### config.mk
export PLATFORM = asap7
export DESIGN_NAME = btb_predictor
export DESIGN_NICKNAME = d
export VERILOG_FILES = /design/src/rtl/mips_pkg.sv /design/src/rtl/btb_sat_counter.sv /design/src/rtl/btb_predictor.sv
export SDC_FILE = /design/constraint.sdc
export NUM_CORES = 1
export LEC_CHECK = 0
export BUFFER_PORTS_ARGS = -buffer_cell BUFx2_ASAP7_75t_R
export CAP_MARGIN = 20
export CORE_ASPECT_RATIO = 0.9
export CORE_UTILIZATION = 68
export CORNER = BC
export DETAILED_ROUTE_END_ITERATION = 8
export HOLD_SLACK_MARGIN = 5.0
export PLACE_DENSITY = 0.88
export SLEW_MARGIN = 20
export SYNTH_ARGS = -nofsm -noshare
export SYNTH_HDL_FRONTEND = slang
export SYNTH_SLANG_ARGS = --single-unit
### constraint.sdc
# times in ps, capacitances in fF
create_clock -name clk -period 790 [get_ports clk]
set_input_delay 79 -clock clk [delete_from_list [all_inputs] [get_ports clk]]
set_output_delay 79 -clock clk [all_outputs]
set_load 0.5 [all_outputs]
### src/rtl/mips_pkg.sv
// Shared MIPS pipeline constants, opcode encodings and
// saturating-counter helpers used by the branch predictor.
package mips_pkg;

   localparam int ADDR_W_DEF = 30;
   localparam int CNT_W_MAX  = 4;

   localparam logic [5:0] OP_RTYPE = 6'h00;
   localparam logic [5:0] OP_J     = 6'h02;
   localparam logic [5:0] OP_JAL   = 6'h03;
   localparam logic [5:0] OP_BEQ   = 6'h04;
   localparam logic [5:0] OP_BNE   = 6'h05;
   localparam logic [5:0] FN_JR    = 6'h08;
   localparam logic [5:0] FN_JALR  = 6'h09;

   // w is the live counter width; upper bits of c are zero
   function automatic logic [CNT_W_MAX-1:0] sat_inc(
      input logic [CNT_W_MAX-1:0] c,
      input int unsigned          w
   );
      logic [CNT_W_MAX-1:0] mx;
      mx = CNT_W_MAX'((1 << w) - 1);
      return (c >= mx) ? mx : c + 1'b1;
   endfunction

   function automatic logic [CNT_W_MAX-1:0] sat_dec(
      input logic [CNT_W_MAX-1:0] c
   );
      return (c == '0) ? '0 : c - 1'b1;
   endfunction

endpackage

### src/rtl/btb_sat_counter.sv
// CNT_W-bit saturating up/down counter with synchronous
// load; one instance per BTB entry.
module btb_sat_counter
   import mips_pkg::*;
#(
   parameter int CNT_W = 2
) (
   input  logic             clk,
   input  logic             rst,
   input  logic             load,
   input  logic [CNT_W-1:0] load_val,
   input  logic             inc,
   input  logic             dec,
   output logic [CNT_W-1:0] cnt
);

   logic [CNT_W_MAX-1:0] wide;

   assign wide = CNT_W_MAX'(cnt);

   always_ff @(posedge clk) begin
      if (rst) begin
         cnt <= '0;
      end else if (load) begin
         cnt <= load_val;
      end else if (inc) begin
         cnt <= CNT_W'(sat_inc(wide, CNT_W));
      end else if (dec) begin
         cnt <= CNT_W'(sat_dec(wide));
      end
   end

endmodule

### src/rtl/btb_predictor.sv
// Direct-mapped BTB with per-entry saturating direction counters.
// Define BTB_STATS_EN to add lookup/update/mispredict counters.
module btb_predictor
   import mips_pkg::*;
#(
   parameter int ADDR_W  = ADDR_W_DEF,
   parameter int ENTRIES = 16,
   parameter int CNT_W   = 2
) (
   input  logic              clk,
   input  logic              rst,
   input  logic              flush,
   input  logic [ADDR_W-1:0] lk_pc,
   output logic              lk_hit,
   output logic              lk_taken,
   output logic [ADDR_W-1:0] lk_target,
   input  logic              upd_valid,
   input  logic [ADDR_W-1:0] upd_pc,
   input  logic              upd_taken,
   input  logic [ADDR_W-1:0] upd_target,
   input  logic              upd_pred_taken,
   input  logic [ADDR_W-1:0] upd_pred_target,
   output logic              upd_mispredict
`ifdef BTB_STATS_EN
   ,
   output logic [31:0]       stat_lookups,
   output logic [31:0]       stat_updates,
   output logic [31:0]       stat_mispredicts
`endif
);

   localparam int IDX_W = $clog2(ENTRIES);
   localparam int TAG_W = ADDR_W - IDX_W;

   if (ENTRIES < 2 || ENTRIES > 256 ||
       (ENTRIES & (ENTRIES - 1)) != 0) begin : g_bad_entries
      $error("btb_predictor: ENTRIES must be a power of two in 2..256");
   end
   if (CNT_W < 1 || CNT_W > CNT_W_MAX) begin : g_bad_cnt
      $error("btb_predictor: CNT_W must be in 1..4");
   end
   if (ADDR_W <= IDX_W) begin : g_bad_addr
      $error("btb_predictor: ADDR_W must exceed index width");
   end

   logic [ENTRIES-1:0] valid;
   logic [TAG_W-1:0]   tag    [ENTRIES];
   logic [ADDR_W-1:0]  target [ENTRIES];
   logic [CNT_W-1:0]   cnt    [ENTRIES];

   logic [IDX_W-1:0] li;
   logic [IDX_W-1:0] ui;
   logic [TAG_W-1:0] ut;
   logic             u_hit;
   logic             upd_en;

   assign li = lk_pc[IDX_W-1:0];
   assign ui = upd_pc[IDX_W-1:0];
   assign ut = upd_pc[ADDR_W-1:IDX_W];

   assign lk_hit    = valid[li] && (tag[li] == lk_pc[ADDR_W-1:IDX_W]);
   assign lk_taken  = lk_hit && cnt[li][CNT_W-1];
   assign lk_target = lk_hit ? target[li] : '0;

   assign u_hit  = valid[ui] && (tag[ui] == ut);
   assign upd_en = upd_valid && !flush;

   assign upd_mispredict = upd_valid &&
      ((upd_taken != upd_pred_taken) ||
       (upd_taken && (upd_target != upd_pred_target)));

   // Taken hit and taken miss both write tag/target and set valid
   always_ff @(posedge clk) begin
      if (rst) begin
         valid <= '0;
         for (int e = 0; e < ENTRIES; e++) begin
            tag[e]    <= '0;
            target[e] <= '0;
         end
      end else if (flush) begin
         valid <= '0;
      end else if (upd_valid && upd_taken) begin
         valid[ui]  <= 1'b1;
         tag[ui]    <= ut;
         target[ui] <= upd_target;
      end
   end

   for (genvar e = 0; e < ENTRIES; e++) begin : g_cnt
      logic sel;
      assign sel = upd_en && (ui == IDX_W'(e));
      btb_sat_counter #(.CNT_W(CNT_W)) u_cnt (
         .clk      (clk),
         .rst      (rst),
         .load     (sel && !u_hit && upd_taken),
         .load_val (CNT_W'(1 << (CNT_W - 1))),
         .inc      (sel && u_hit && upd_taken),
         .dec      (sel && u_hit && !upd_taken),
         .cnt      (cnt[e])
      );
   end

`ifdef BTB_STATS_EN
   always_ff @(posedge clk) begin
      if (rst) begin
         stat_lookups     <= '0;
         stat_updates     <= '0;
         stat_mispredicts <= '0;
      end else begin
         if (lk_hit)         stat_lookups     <= stat_lookups + 1'b1;
         if (upd_valid)      stat_updates     <= stat_updates + 1'b1;
         if (upd_mispredict) stat_mispredicts <= stat_mispredicts + 1'b1;
      end
   end
`endif

endmodule

==> key figures, run 1 <==
Synthesis
  – Mapped Cells: 6603
  – Area contributors post-synth: DFFHQNx1 (35%), OA211x2 (22%), NAND2x1 (11%)
  – Post-synth top flop: DFFHQNx1
  – Yosys top cell area share: 34.5%
  – FF+latch count, synth: about 940
  – Yosys warning total: 1
  – Seq/Total Area, Yosys: roughly a third
  – Synth area leader: DFFHQNx1
  – Syn nets: between 6k and 7k
  – Post-Syn Area: 798 um^2
  – Synthesized area per cell: 0.121 um^2
  – Yosys cell types: 43
  – Post-synth ARST share: 0%

Setup path
  – CP max stage delay: 66 ps
  – Crit. Startpoint: lk_pc[0]
  – CP Buf/Inv Count: 5
  – Crit path depth: 14
  – CP max FO: slightly below 100
  – FF-to-FF Start: tag[14][7]$_SDFFCE_PN0P_
  – Endpoint class of the critical path: output port
  – Critical path type: in -> out
  – CP required: just over 700 ps
  – Delay-heaviest family, CP: buffers and inverters
  – Crit path max-delay cell type: BUFx3
  – CP Capture Point: lk_target[8]
  – Critical Path Source Type: primary input
  – Reg2reg end: g_cnt[5].u_cnt.cnt[0]$_SDFFE_PP0P_
  – Worst reg-to-reg setup slack: 401 ps
  – Cell depth of the worst flop-to-flop path: 10
  – CP Data Arrival Time: 618 ps
  – Crit-path cells: BUFx8, BUFx16f, BUFx3, OA211x2, OR3x1, OA211x2, AO21x1, XNOR2x2, AND4x1, AND5x1, AND4x1, BUFx3, OA21x2, BUFx2

Route
  – Drt wl/cell: 3.43 um
  – Detail Route M3 WL: 10700 um
  – DRT Wirelength: 22300 um
  – Via/cell ratio: 10.0
  – 1st-pass router iterations: 5
  – WL M2: ~6300 um
  – Drc violations: 0
  – Iter 0 DRT Violations: 2555
  – Routed vias: 65.2k
  – Antenna Violating Nets Remaining: 0
  – WL M4: between 4000 and 5000 um

Clock tree
  – Max H-tree Level: 2
  – Clock Tree Root: BUFx8
  – Worst-skew pair later-pin latency: 87 ps
  – CTS Hold Bufs: 0
  – # Post-CTS Setup Buffers: 0
  – CTS sink count: approximately 940
  – Post-CTS sizing: 0
  – CTS tree: built
  – CTS buffer count: between 40 and 50
  – Clock buffer depth: 3
  – Clock transition at the registers of the reported paths: 16 ps

Floorplanning
  – Initial Util: 68.3%
  – Die footprint: 1310 um^2
  – Core Footprint: between 1000 and 1500 um^2
  – Num ports: 159
  – Die extent in x: 38.1 um
  – Die height: 34.5 um
  – Rows: 120

Timing
  – # setup viols final: 0
  – Unrepaired setup endpoints after global routing: false
  – Least-Margin Pin Slew: 275 ps
  – Worst relative slew slack: ~14%
  – Final Hold Fails: 0
  – Tmin final: 697 ps
  – FMAX: 1.44 GHz
  – Max Slew Vio Count: 0
  – Skew final: 11.0 ps
  – Crit share post-route: 88.2%
  – Setup TNS: 0 ps

Finish
  – Share of layout cells above drive strength 1: between 30% and 40%
  – Nets: 6288
  – Antenna diodes: 0
  – P&R area growth vs syn: 0.144%

Power
  – PnR Total Power: 3.80 mW
  – Pwr per Cell Area: 4760 nW/um^2
  – Max IR drop VDD: roughly 0.0036 V
  – Leakage: ~570 nW

Global routing
  – Gr usage total: approximately 19%
  – Largest net degree at the start of global routing: 160
  – First-pass GRT wire length: 32300 um
  – Remaining global-route overflow: 0
  – Vias in the first global route: 55.1k

Run status
  – Status: finished clean

Placed design
  – HPWL Detailed: 12800 um
  – Placer Congestion: about 0.63
  – IO buf count: 158

Job
  – Maxcap violations: 0

Hold path
  – Worst Hold Class: in -> reg
-- power breakdown --
group / switching [mW] / internal [mW] / total (mW) / leakage (nW)
clock: 0.678 / 0.750 / 1.43 / 21.4
sequential: 0.00937 / 1.82 / 1.83 / 156
combinational: 0.318 / 0.227 / 0.545 / 393
total: 1.00 / 2.79 / 3.80 / 570
-- registers in the layout, indices dropped and copies added (netlist names) --
register         count
target             480
tag                416
g_cnt.u_cnt.cnt     32
valid               16
-- cell usage after synthesis, drive strengths merged, types with 22 or more instances --
cell type and n:
OAI21 48, OA21 109, XNOR2 24, AND5 25
AND4 30, OA211 1493, XOR2 22, AO32 38
OR3 197, AND3 89, OR4 44, OR2 44
NOR2 186, DFFHQN 944, AO21 778, BUF 741
INV 592, NAND2 1031
-- final cells by class --
| class | count | area [um^2] |
|---|---|---|
| Timing Repair Buffer | 250 | 24.2 |
| Clock buffer | 80 | 20.7 |
| Fill cell | 5716 | 370 |
| Sequential cell | 944 | 275 |
| Tap cell | 301 | 8.78 |
| Inverter | 592 | 26.1 |
| Clock inverter | 8 | 1.60 |
| Multi-Input combinational cell | 4326 | 442 |
-- cell usage in the layout, fill, tap and decap left out, types with 12 or more instances in the layout --
cell,Yosys,final
AOI21x1,12,12
OR4x1,44,44
BUFx2,701,162
NOR3x1,13,13
OA33x2,12,12
MAJx2,17,17
OA21x2,109,109
INVx1,589,584
NAND2x2,0,16
OA211x2,1493,1493
BUFx6f,8,24
AO221x1,12,12
DFFHQNx1,944,944
AND5x1,22,22
AND3x1,89,82
OR5x1,15,15
OR3x1,197,197
XNOR2x2,24,24
AO21x1,778,778
NOR2x1,186,186
AO32x1,38,38
XOR2x2,22,22
NAND2x1,1031,1015
BUFx16f,0,56
BUFx3,21,56
OAI21x1,48,48
AND2x2,14,13
AOI22x1,19,19
AND4x1,30,30
OR2x2,44,44
OAI22x1,14,14
-- how the worst min path moves through the flow --
stage / start / end / slack, ps / cells after the start
after floorplan: valid[12]$_SDFFE_PP0P_ / valid[12]$_SDFFE_PP0P_ / 34 / 1
after global placement: valid[1]$_SDFFE_PP0P_ / valid[1]$_SDFFE_PP0P_ / 35 / 1
after detailed placement: valid[4]$_SDFFE_PP0P_ / valid[4]$_SDFFE_PP0P_ / 35 / 1
after CTS: upd_pc[4] / tag[11][0]$_SDFFCE_PN0P_ / 24 / 2
after global routing: upd_target[10] / target[15][10]$_SDFFCE_PN0P_ / 27 / 2
final: upd_target[25] / target[10][25]$_SDFFCE_PN0P_ / 30 / 2
-- kinds of logic after synthesis --
family	count (synthesis)	synth area share, %
xor gates and xnor gates	46	0.925
and+or+nand+nor	1697	19.2
DFF	944	34.5
AOI/OAI and AO/OA	2566	34.9
adders and majority gates	17	0.280
buffers and inverters	1333	10.2
-- per-stage QoR --
stage	cell area, um^2	util (%)	cells	setup slack (ps)	hold WS, ps
floorplan	798	-	6603	350	34.0
global placement	773	66.1	6401	156	35.0
detailed placement	774	66.3	6406	169	35.2
CTS	797	68.2	6494	171	24.3
global route	799	68.4	6501	101	26.6
finish	799	68.4	6501	93.3	29.8
-- routing by layer --
layer	global-route usage (%)	up-vias	share of wire, %
M1	-	22500	-
M2	44.4	34300	28
M3	39.6	7658	48
M4	7.14	704	20
M5	4.05	32	3.3
M6	0.00470	2	0.13
M7	0.00422	-	0.013
No activity file was read; power rests on OpenSTA's default activity.
==> inputs of run 2 (changes only) <==
--- a/config.mk
+++ b/config.mk
@@ -5,6 +5,7 @@
 export SDC_FILE = /design/constraint.sdc
 export NUM_CORES = 1
 export LEC_CHECK = 0
+export ABC_AREA = 1
 export BUFFER_PORTS_ARGS = -buffer_cell BUFx2_ASAP7_75t_R
 export CAP_MARGIN = 20
 export CORE_ASPECT_RATIO = 0.9
==> key figures, run 2 <==
Route
  – Drc violations: 0 (unchanged)
  – Drt wl/cell: 3.37 um (-1.7%)
  – Routed vias: 62.3k (-4.5%)
  – 1st-pass router iterations: 5 (unchanged)
  – DRT Wirelength: 21900 um (-1.8%)
  – Via/cell ratio: 9.59 (-4.4%)
  – Antenna Violating Nets Remaining: 0 (unchanged)
  – Iter 0 DRT Violations: 2203 (-14%)

Synthesis
  – Seq/Total Area, Yosys: 35.7% (+1.2 points)
  – Mapped Cells: 6539 (-0.97%)
  – Post-synth top flop: DFFHQNx1
  – Largest family of logic cells by synthesized area: compound AO/OA/AOI/OAI gates
  – Fraction of the mapped netlist area in adder cells: 0.272% (-0.0074 points)
  – Synth area leader: DFFHQNx1
  – Syn nets: 6665 (-0.95%)
  – Synthesized area per cell: 0.118 um^2 (-2.4%)
  – Yosys warning total: 1 (unchanged)
  – Simple-Gate Fraction of Synth Area: 15.0% (-4.1 points)
  – Yosys cell types: 39 (-9.3%)
  – Area contributors post-synth: DFFHQNx1 (36%), AO32x1 (14%), AO21x1 (12%)
  – Most frequent cell after synthesis: INVx1
  – Yosys top cell area share: 35.7% (+1.2 points)
  – FF+latch count, synth: 944 (unchanged)
  – Post-synth ARST share: 0% (unchanged)
  – Compound-cell area share of the yosys netlist: 34.6% (-0.29 points)
  – Synth top cells by count: INVx1 (1073), AO21x1 (1036), DFFHQNx1 (944)
  – Post-Syn Area: 771 um^2 (-3.3%)
  – XOR/XNOR Fraction of Synth Area: 1.16% (+0.24 points)

Setup path
  – Crit. Startpoint: lk_pc[1]
  – CP Capture Point: lk_target[16]
  – Critical Path Source Type: primary input
  – Worst reg-to-reg setup slack: 480 ps (+79 ps)
  – Cell depth of the worst flop-to-flop path: 14 (+4)
  – Critical path type: in -> out
  – FF-to-FF Start: tag[13][21]$_SDFFCE_PN0P_
  – CP required: 711 ps (about the same)
  – CP Data Arrival Time: 581 ps (-37 ps)
  – CP max FO: 83 (-14%)
  – Endpoint class of the critical path: output port
  – Reg2reg end: g_cnt[4].u_cnt.cnt[0]$_SDFFE_PP0P_

Power
  – Leakage: 463 nW (-19%)
  – Internal Pwr Total: 2.70 mW (-3.5%)
  – Switch share: 26.9% (+0.47 points)
  – Sw power: 993 uW (-1.2%)
  – Pwr per Cell Area: 4790 nW/um^2 (+0.81%)
  – Max IR drop VDD: 0.00272 V (-24%)
  – Clock power frac: 37.2% (-0.4 points)
  – Combinational group share of total power: 13.6% (-0.7 points)
  – Reg power frac: 49.2% (+1.1 points)

Clock tree
  – CTS Hold Bufs: 0 (unchanged)
  – CTS sink count: 944 (unchanged)
  – Post-CTS sizing: 0 (unchanged)
  – Clock transition at the registers of the reported paths: 16 ps (about the same)
  – Max H-tree Level: 2 (unchanged)
  – CTS buffer count: 48 (unchanged)
  – CTS tree: built
  – Clock buffer depth: 3 (unchanged)
  – Clock Tree Root: BUFx8
  – Worst-skew pair later-pin latency: 85 ps (-2 ps)
  – # Post-CTS Setup Buffers: 0 (unchanged)

Finish
  – Top reg by flops: target
  – Fill cell count: 5559 (-2.7%)
  – Nets: 6289 (+0.016%)
  – Most frequent cells in the layout: INVx1 (1070), AO21x1 (1036), DFFHQNx1 (944)
  – Share of layout cells above drive strength 1: 9.68% (-25 points)
  – Antenna diodes: 0 (unchanged)
  – Max FFs per register: 480 (unchanged)
  – Top flop regs: target (480), tag (416), g_cnt.u_cnt.cnt (32)
  – P&R area growth vs syn: -0.229%
  – Most common cell after layout, fill and taps aside: INVx1

Hold path
  – Hold path cells: 2 (unchanged)
  – Worst Hold Class: in -> reg

Timing
  – Crit share post-route: 83.5% (-4.6 points)
  – # setup viols final: 0 (unchanged)
  – Final Hold Fails: 0 (unchanged)
  – WHS: 29.8 ps (-0.0222 ps)
  – Worst relative slew slack: -7.47% (-21 points)
  – Unrepaired setup endpoints after global routing: false
  – Max Slew Vio Count: 45 (+45)
  – Skew final: 11.2 ps (+0.207 ps)
  – Tmin final: 660 ps (-36.7 ps)
  – Final setup margin: 130 ps (+36.7 ps)
  – Least-Margin Pin Slew: 344 ps (+68.5 ps)
  – Setup TNS: 0 ps (unchanged)
  – FMAX: 1.52 GHz (+5.6%)

Placed design
  – HPWL Detailed: 12300 um (-4.1%)
  – Pre-CTS setup slack: 155 ps (-13.4 ps)
  – IO buf count: 158 (unchanged)
  – Placer Congestion: 0.640 (+1.3%)

Floorplanning
  – Die extent in x: 37.5 um (-1.6%)
  – Core Footprint: 1130 um^2 (-3.4%)
  – Die footprint: 1270 um^2 (-3.2%)
  – Initial Util: 68.3% (about the same)
  – Rows: 118 (-1.7%)
  – Die height: 33.9 um (-1.6%)
  – Num ports: 159 (unchanged)

Run status
  – Failing checks: max-slew violations
  – Status: complete, but fails checks

Job
  – Maxcap violations: 0 (unchanged)

Global routing
  – Remaining global-route overflow: 0 (unchanged)
  – Gr usage total: 19.9% (+0.39 points)
  – First-pass GRT wire length: 31500 um (-2.4%)
  – Largest net degree at the start of global routing: 189 (+18%)
  – Vias in the first global route: 54.3k (-1.3%)
[run 2: per-stage QoR]
stage / utilization, % / instances / area [um^2] / total power [mW]
after floorplan: - / 6539 / 771 / 2.29
after global placement: 66.1 / 6401 / 746 / 2.36
after detailed placement: 66.2 / 6405 / 747 / 2.36
after CTS: 68.1 / 6492 / 768 / 3.66
after global routing: 68.2 / 6496 / 769 / 3.73
final: 68.2 / 6496 / 769 / 3.69
[run 2: worst min-delay path by stage]
stage,startpoint,endpoint,slack (ps)
6_report,upd_target[11],target[4][11]$_SDFFCE_PN0P_,30
5_1_grt,upd_target[11],target[4][11]$_SDFFCE_PN0P_,25
4_1_cts,upd_pc[12],tag[6][8]$_SDFFCE_PN0P_,24
3_5_place_dp,target[4][26]$_SDFFCE_PN0P_,target[4][26]$_SDFFCE_PN0P_,43
3_3_place_gp,target[4][11]$_SDFFCE_PN0P_,target[4][11]$_SDFFCE_PN0P_,43
2_1_floorplan,target[0][0]$_SDFFCE_PN0P_,target[0][0]$_SDFFCE_PN0P_,42
[run 2: kinds of logic after synthesis]
kind of cell / after synthesis
fa+ha+maj: 16
flops: 944
simple gates: 1230
buf+inv: 1756
xor+xnor: 56
compound gates: 2537
[run 2: metal layers]
layer | up-vias | wire length [um] | track usage, % | part of all wire, %
M7 | - | 12 | 0.104 | 0.055
M6 | 4 | 82 | 0.383 | 0.37
M5 | 59 | 897 | 4.75 | 4.1
M4 | 903 | 5010 | 8.73 | 23
M3 | 7671 | 10400 | 40.7 | 48
M2 | 31800 | 5510 | 42.7 | 25
M1 | 21800 | - | - | -
[run 2: power by group through the flow]
stage | Combinational [mW] | Clock (mW) | Sequential, mW
finish | 0.503 | 1.37 | 1.82
global placement | 0.477 | 0 | 1.88
detailed placement | 0.481 | 0 | 1.88
floorplan | 0.414 | 0 | 1.88
global route | 0.507 | 1.41 | 1.81
CTS | 0.482 | 1.36 | 1.82
[run 2: layout make-up]
class	count	area [um^2]	area share, %
Tap cell	296	8.63	1.12
Sequential cell	944	275	35.8
Clock inverter	10	1.53	0.199
Multi-Input combinational cell	3839	394	51.3
Timing Repair Buffer	249	22.1	2.87
Inverter	1081	47.6	6.19
Clock buffer	77	19.8	2.58
[run 2: worst max-delay path: stages]
cell and delay [ps]:
BUFx5 23, INVx3 85, BUFx6f 44, AO21x1 27, AO21x1 18, NAND2x1 11, OAI21x1 9, NOR2x1 15
NOR2x1 14, OAI21x1 15, NOR2x1 13, NAND2x1 11, NOR2x1 13, NAND2x2 39, NOR3x1 32, BUFx2 21
==> inputs of run 3 (changes only) <==
--- a/config.mk
+++ b/config.mk
@@ -5,15 +5,15 @@
 export SDC_FILE = /design/constraint.sdc
 export NUM_CORES = 1
 export LEC_CHECK = 0
-export ABC_AREA = 1
+export ABC_AREA = 0
 export BUFFER_PORTS_ARGS = -buffer_cell BUFx2_ASAP7_75t_R
 export CAP_MARGIN = 20
 export CORE_ASPECT_RATIO = 0.9
-export CORE_UTILIZATION = 68
+export CORE_UTILIZATION = 63
 export CORNER = BC
 export DETAILED_ROUTE_END_ITERATION = 8
 export HOLD_SLACK_MARGIN = 5.0
-export PLACE_DENSITY = 0.88
+export PLACE_DENSITY = 0.83
 export SLEW_MARGIN = 20
 export SYNTH_ARGS = -nofsm -noshare
 export SYNTH_HDL_FRONTEND = slang
==> constraint.sdc (replaced) <==
# times in ps, capacitances in fF
create_clock -name clk -period 652 [get_ports clk]
set_input_delay 65.2 -clock clk [delete_from_list [all_inputs] [get_ports clk]]
set_output_delay 65.2 -clock clk [all_outputs]
set_load 0.5 [all_outputs]
==> key figures, run 3 (synthesized netlist as in run 1, its figures left out) <==
Finish
  – Nets: 6322 (+0.52%)
  – Fill cell count: 6315 (+14%)
  – Most frequent cells in the layout: OA211x2 (1493), NAND2x1 (1015), DFFHQNx1 (944)
  – Top reg by flops: target
  – P&R area growth vs syn: 0.457%
  – Area occupied by multi-input gates: 442 um^2 (+12%)
  – Share of layout cells above drive strength 1: 34.6% (+25 points)
  – Top flop regs: target (480), tag (416), g_cnt.u_cnt.cnt (32)
  – Antenna diodes: 0 (unchanged)
  – Storage cell area: 275 um^2 (unchanged)
  – Most common cell after layout, fill and taps aside: OA211x2
  – Max FFs per register: 480 (unchanged)

Run status
  – Status: complete, but fails checks
  – Failing checks: max-slew violations

Hold path
  – Hold_sp: upd_target[9]
  – Hold path cells: 2 (unchanged)
  – WHS Endpoint: target[9][9]$_SDFFCE_PN0P_
  – Worst Hold Class: in -> reg

Clock tree
  – # Post-CTS Setup Buffers: 0 (unchanged)
  – Post-CTS sizing: 0 (unchanged)
  – CTS sink count: 944 (unchanged)
  – CTS Hold Bufs: 0 (unchanged)
  – Max H-tree Level: 2 (unchanged)
  – Worst-skew pair later-pin latency: 88 ps (+3 ps)
  – CTS buffer count: 48 (unchanged)
  – Clock Tree Root: BUFx8
  – CTS tree: built
  – Clock buffer depth: 3 (unchanged)
  – Clock transition at the registers of the reported paths: 17 ps (about the same)

Floorplanning
  – Die height: 35.8 um (+5.3%)
  – Die extent in x: 39.5 um (+5.4%)
  – Rows: 124 (+5.1%)
  – Initial Util: 63.6% (-4.7 points)
  – Num ports: 159 (unchanged)
  – Die footprint: 1410 um^2 (+11%)
  – Core Footprint: 1250 um^2 (+11%)

Setup path
  – Critical Path Source Type: primary input
  – Delay-heaviest family, CP: simple AND/OR/NAND/NOR gates
  – Critical path type: in -> out
  – Crit path depth: 13 (-3)
  – Crit path max-delay cell type: AND4x1
  – FF-to-FF Start: tag[11][3]$_SDFFCE_PN0P_
  – Crit-path cells: BUFx8, INVx3, OA211x2, OR3x1, OA211x2, AO21x1, XNOR2x2, AND4x1, AND5x1, AND4x1, BUFx3, OA21x2, BUFx2
  – Reg2reg end: g_cnt[5].u_cnt.cnt[0]$_SDFFE_PP0P_
  – CP max stage delay: 66 ps (-19 ps)
  – CP max FO: 73 (-12%)
  – CP Data Arrival Time: 525 ps (-56 ps)
  – Endpoint class of the critical path: output port
  – CP Buf/Inv Count: 4 (unchanged)
  – CP required: 587 ps (-124 ps)
  – Cell depth of the worst flop-to-flop path: 10 (-4)
  – Worst reg-to-reg setup slack: 262 ps (-219 ps)

Placed design
  – IO buf count: 158 (unchanged)
  – Placer Congestion: 0.636 (-0.64%)
  – Pre-CTS setup slack: 78.1 ps (-77.1 ps)
  – HPWL Detailed: 13100 um (+7.1%)

Route
  – Antenna Violating Nets Remaining: 0 (unchanged)
  – Via/cell ratio: 9.90 (+3.3%)
  – Detail Route M3 WL: 10800 um (+3.6%)
  – Iter 0 DRT Violations: 2397 (+8.8%)
  – Drt wl/cell: 3.43 um (+1.8%)
  – DRT Wirelength: 22500 um (+2.6%)
  – Routed vias: 64.8k (+4.1%)
  – 1st-pass router iterations: 5 (unchanged)
  – Drc violations: 0 (unchanged)
  – WL M2: 6720 um (+22%)
  – WL M4: 4100 um (-18%)

Power
  – Reg power frac: 48.3% (-0.9 points)
  – Internal Pwr Total: 3.37 mW (+25%)
  – Sw power: 1.21 mW (+22%)
  – Pwr per Cell Area: 5720 nW/um^2 (+19%)
  – Max IR drop VDD: 0.00436 V (+60%)
  – Leakage: 572 nW (+23%)
  – Switch share: 26.4% (-0.49 points)
  – Clock power frac: 37.3% (about the same)
  – Combinational group share of total power: 14.3% (+0.7 points)
  – PnR Total Power: 4.58 mW (+24%)

Timing
  – Skew final: 10.8 ps (-0.432 ps)
  – Max Slew Vio Count: 31 (-31%)
  – Final Hold Fails: 0 (unchanged)
  – Final setup margin: 61.6 ps (-68.4 ps)
  – Crit share post-route: 90.5%
  – # setup viols final: 0 (unchanged)
  – Tmin final: 590 ps
  – FMAX: 1.69 GHz
  – Unrepaired setup endpoints after global routing: false
  – Least-Margin Pin Slew: 338 ps (-5.76 ps)
  – Setup TNS: 0 ps (unchanged)
  – WHS: 15.4 ps (-14.4 ps)
  – Worst relative slew slack: -5.67% (+1.8 points)

Global routing
  – Largest net degree at the start of global routing: 135 (-29%)
  – Gr usage total: 18.2% (-1.7 points)
  – Vias in the first global route: 54.3k (-0.059%)
  – Remaining global-route overflow: 0 (unchanged)
  – First-pass GRT wire length: 32400 um (+2.7%)

Job
  – Maxcap violations: 0 (unchanged)
[run 3: worst max-delay path by stage]
stage / from / endpoint
3_3_place_gp: lk_pc[2] / lk_target[16]
2_1_floorplan: lk_pc[1] / lk_target[0]
4_1_cts: lk_pc[2] / lk_target[22]
3_5_place_dp: lk_pc[2] / lk_target[22]
6_report: lk_pc[2] / lk_target[22]
5_1_grt: lk_pc[2] / lk_target[22]
[run 3: layer usage]
metal / part of all wire, % / vias up / global-route usage, %
M1: - / 22600 / -
M2: 30 / 34700 / 42.1
M3: 48 / 6842 / 36.9
M4: 18 / 659 / 5.55
M5: 3.6 / 39 / 4.10
M6: 0.19 / 2 / 0.00437
M7: 0.058 / - / 0.0946
[run 3: per-stage QoR]
stage / utilization [%] / area [um^2] / instances
6_report: 63.9 / 801 / 6543
5_1_grt: 63.9 / 801 / 6543
4_1_cts: 63.8 / 800 / 6539
3_5_place_dp: 62.0 / 778 / 6453
3_3_place_gp: 62.0 / 777 / 6451
2_1_floorplan: - / 798 / 6603
[run 3: layout make-up]
class | count | area share, %
well taps | 311 | 1.13
clock buffers | 78 | 2.54
flip-flops and latches | 944 | 34.3
repair buffers | 284 | 3.33
multi-input cells | 4326 | 55.2
clock inverters | 8 | 0.207
inverters | 592 | 3.25
[run 3: power groups by stage]
stage	Sequential (mW)	Clock (mW)	Combinational, mW
6_report	2.21	1.71	0.657
2_1_floorplan	2.29	0	0.538
5_1_grt	2.21	1.75	0.666
3_3_place_gp	2.29	0	0.627
4_1_cts	2.22	1.69	0.632
3_5_place_dp	2.29	0	0.630
[run 3: worst register-to-register path: stages (launching register included)]
cell	delay, ps
DFFHQNx1	49
NAND2x1	8
OA211x2	34
OR2x2	23
AO221x1	22
AND3x1	14
OR4x1	30
OR5x1	36
OR5x1	82
OA211x2	65
OA21x2	17
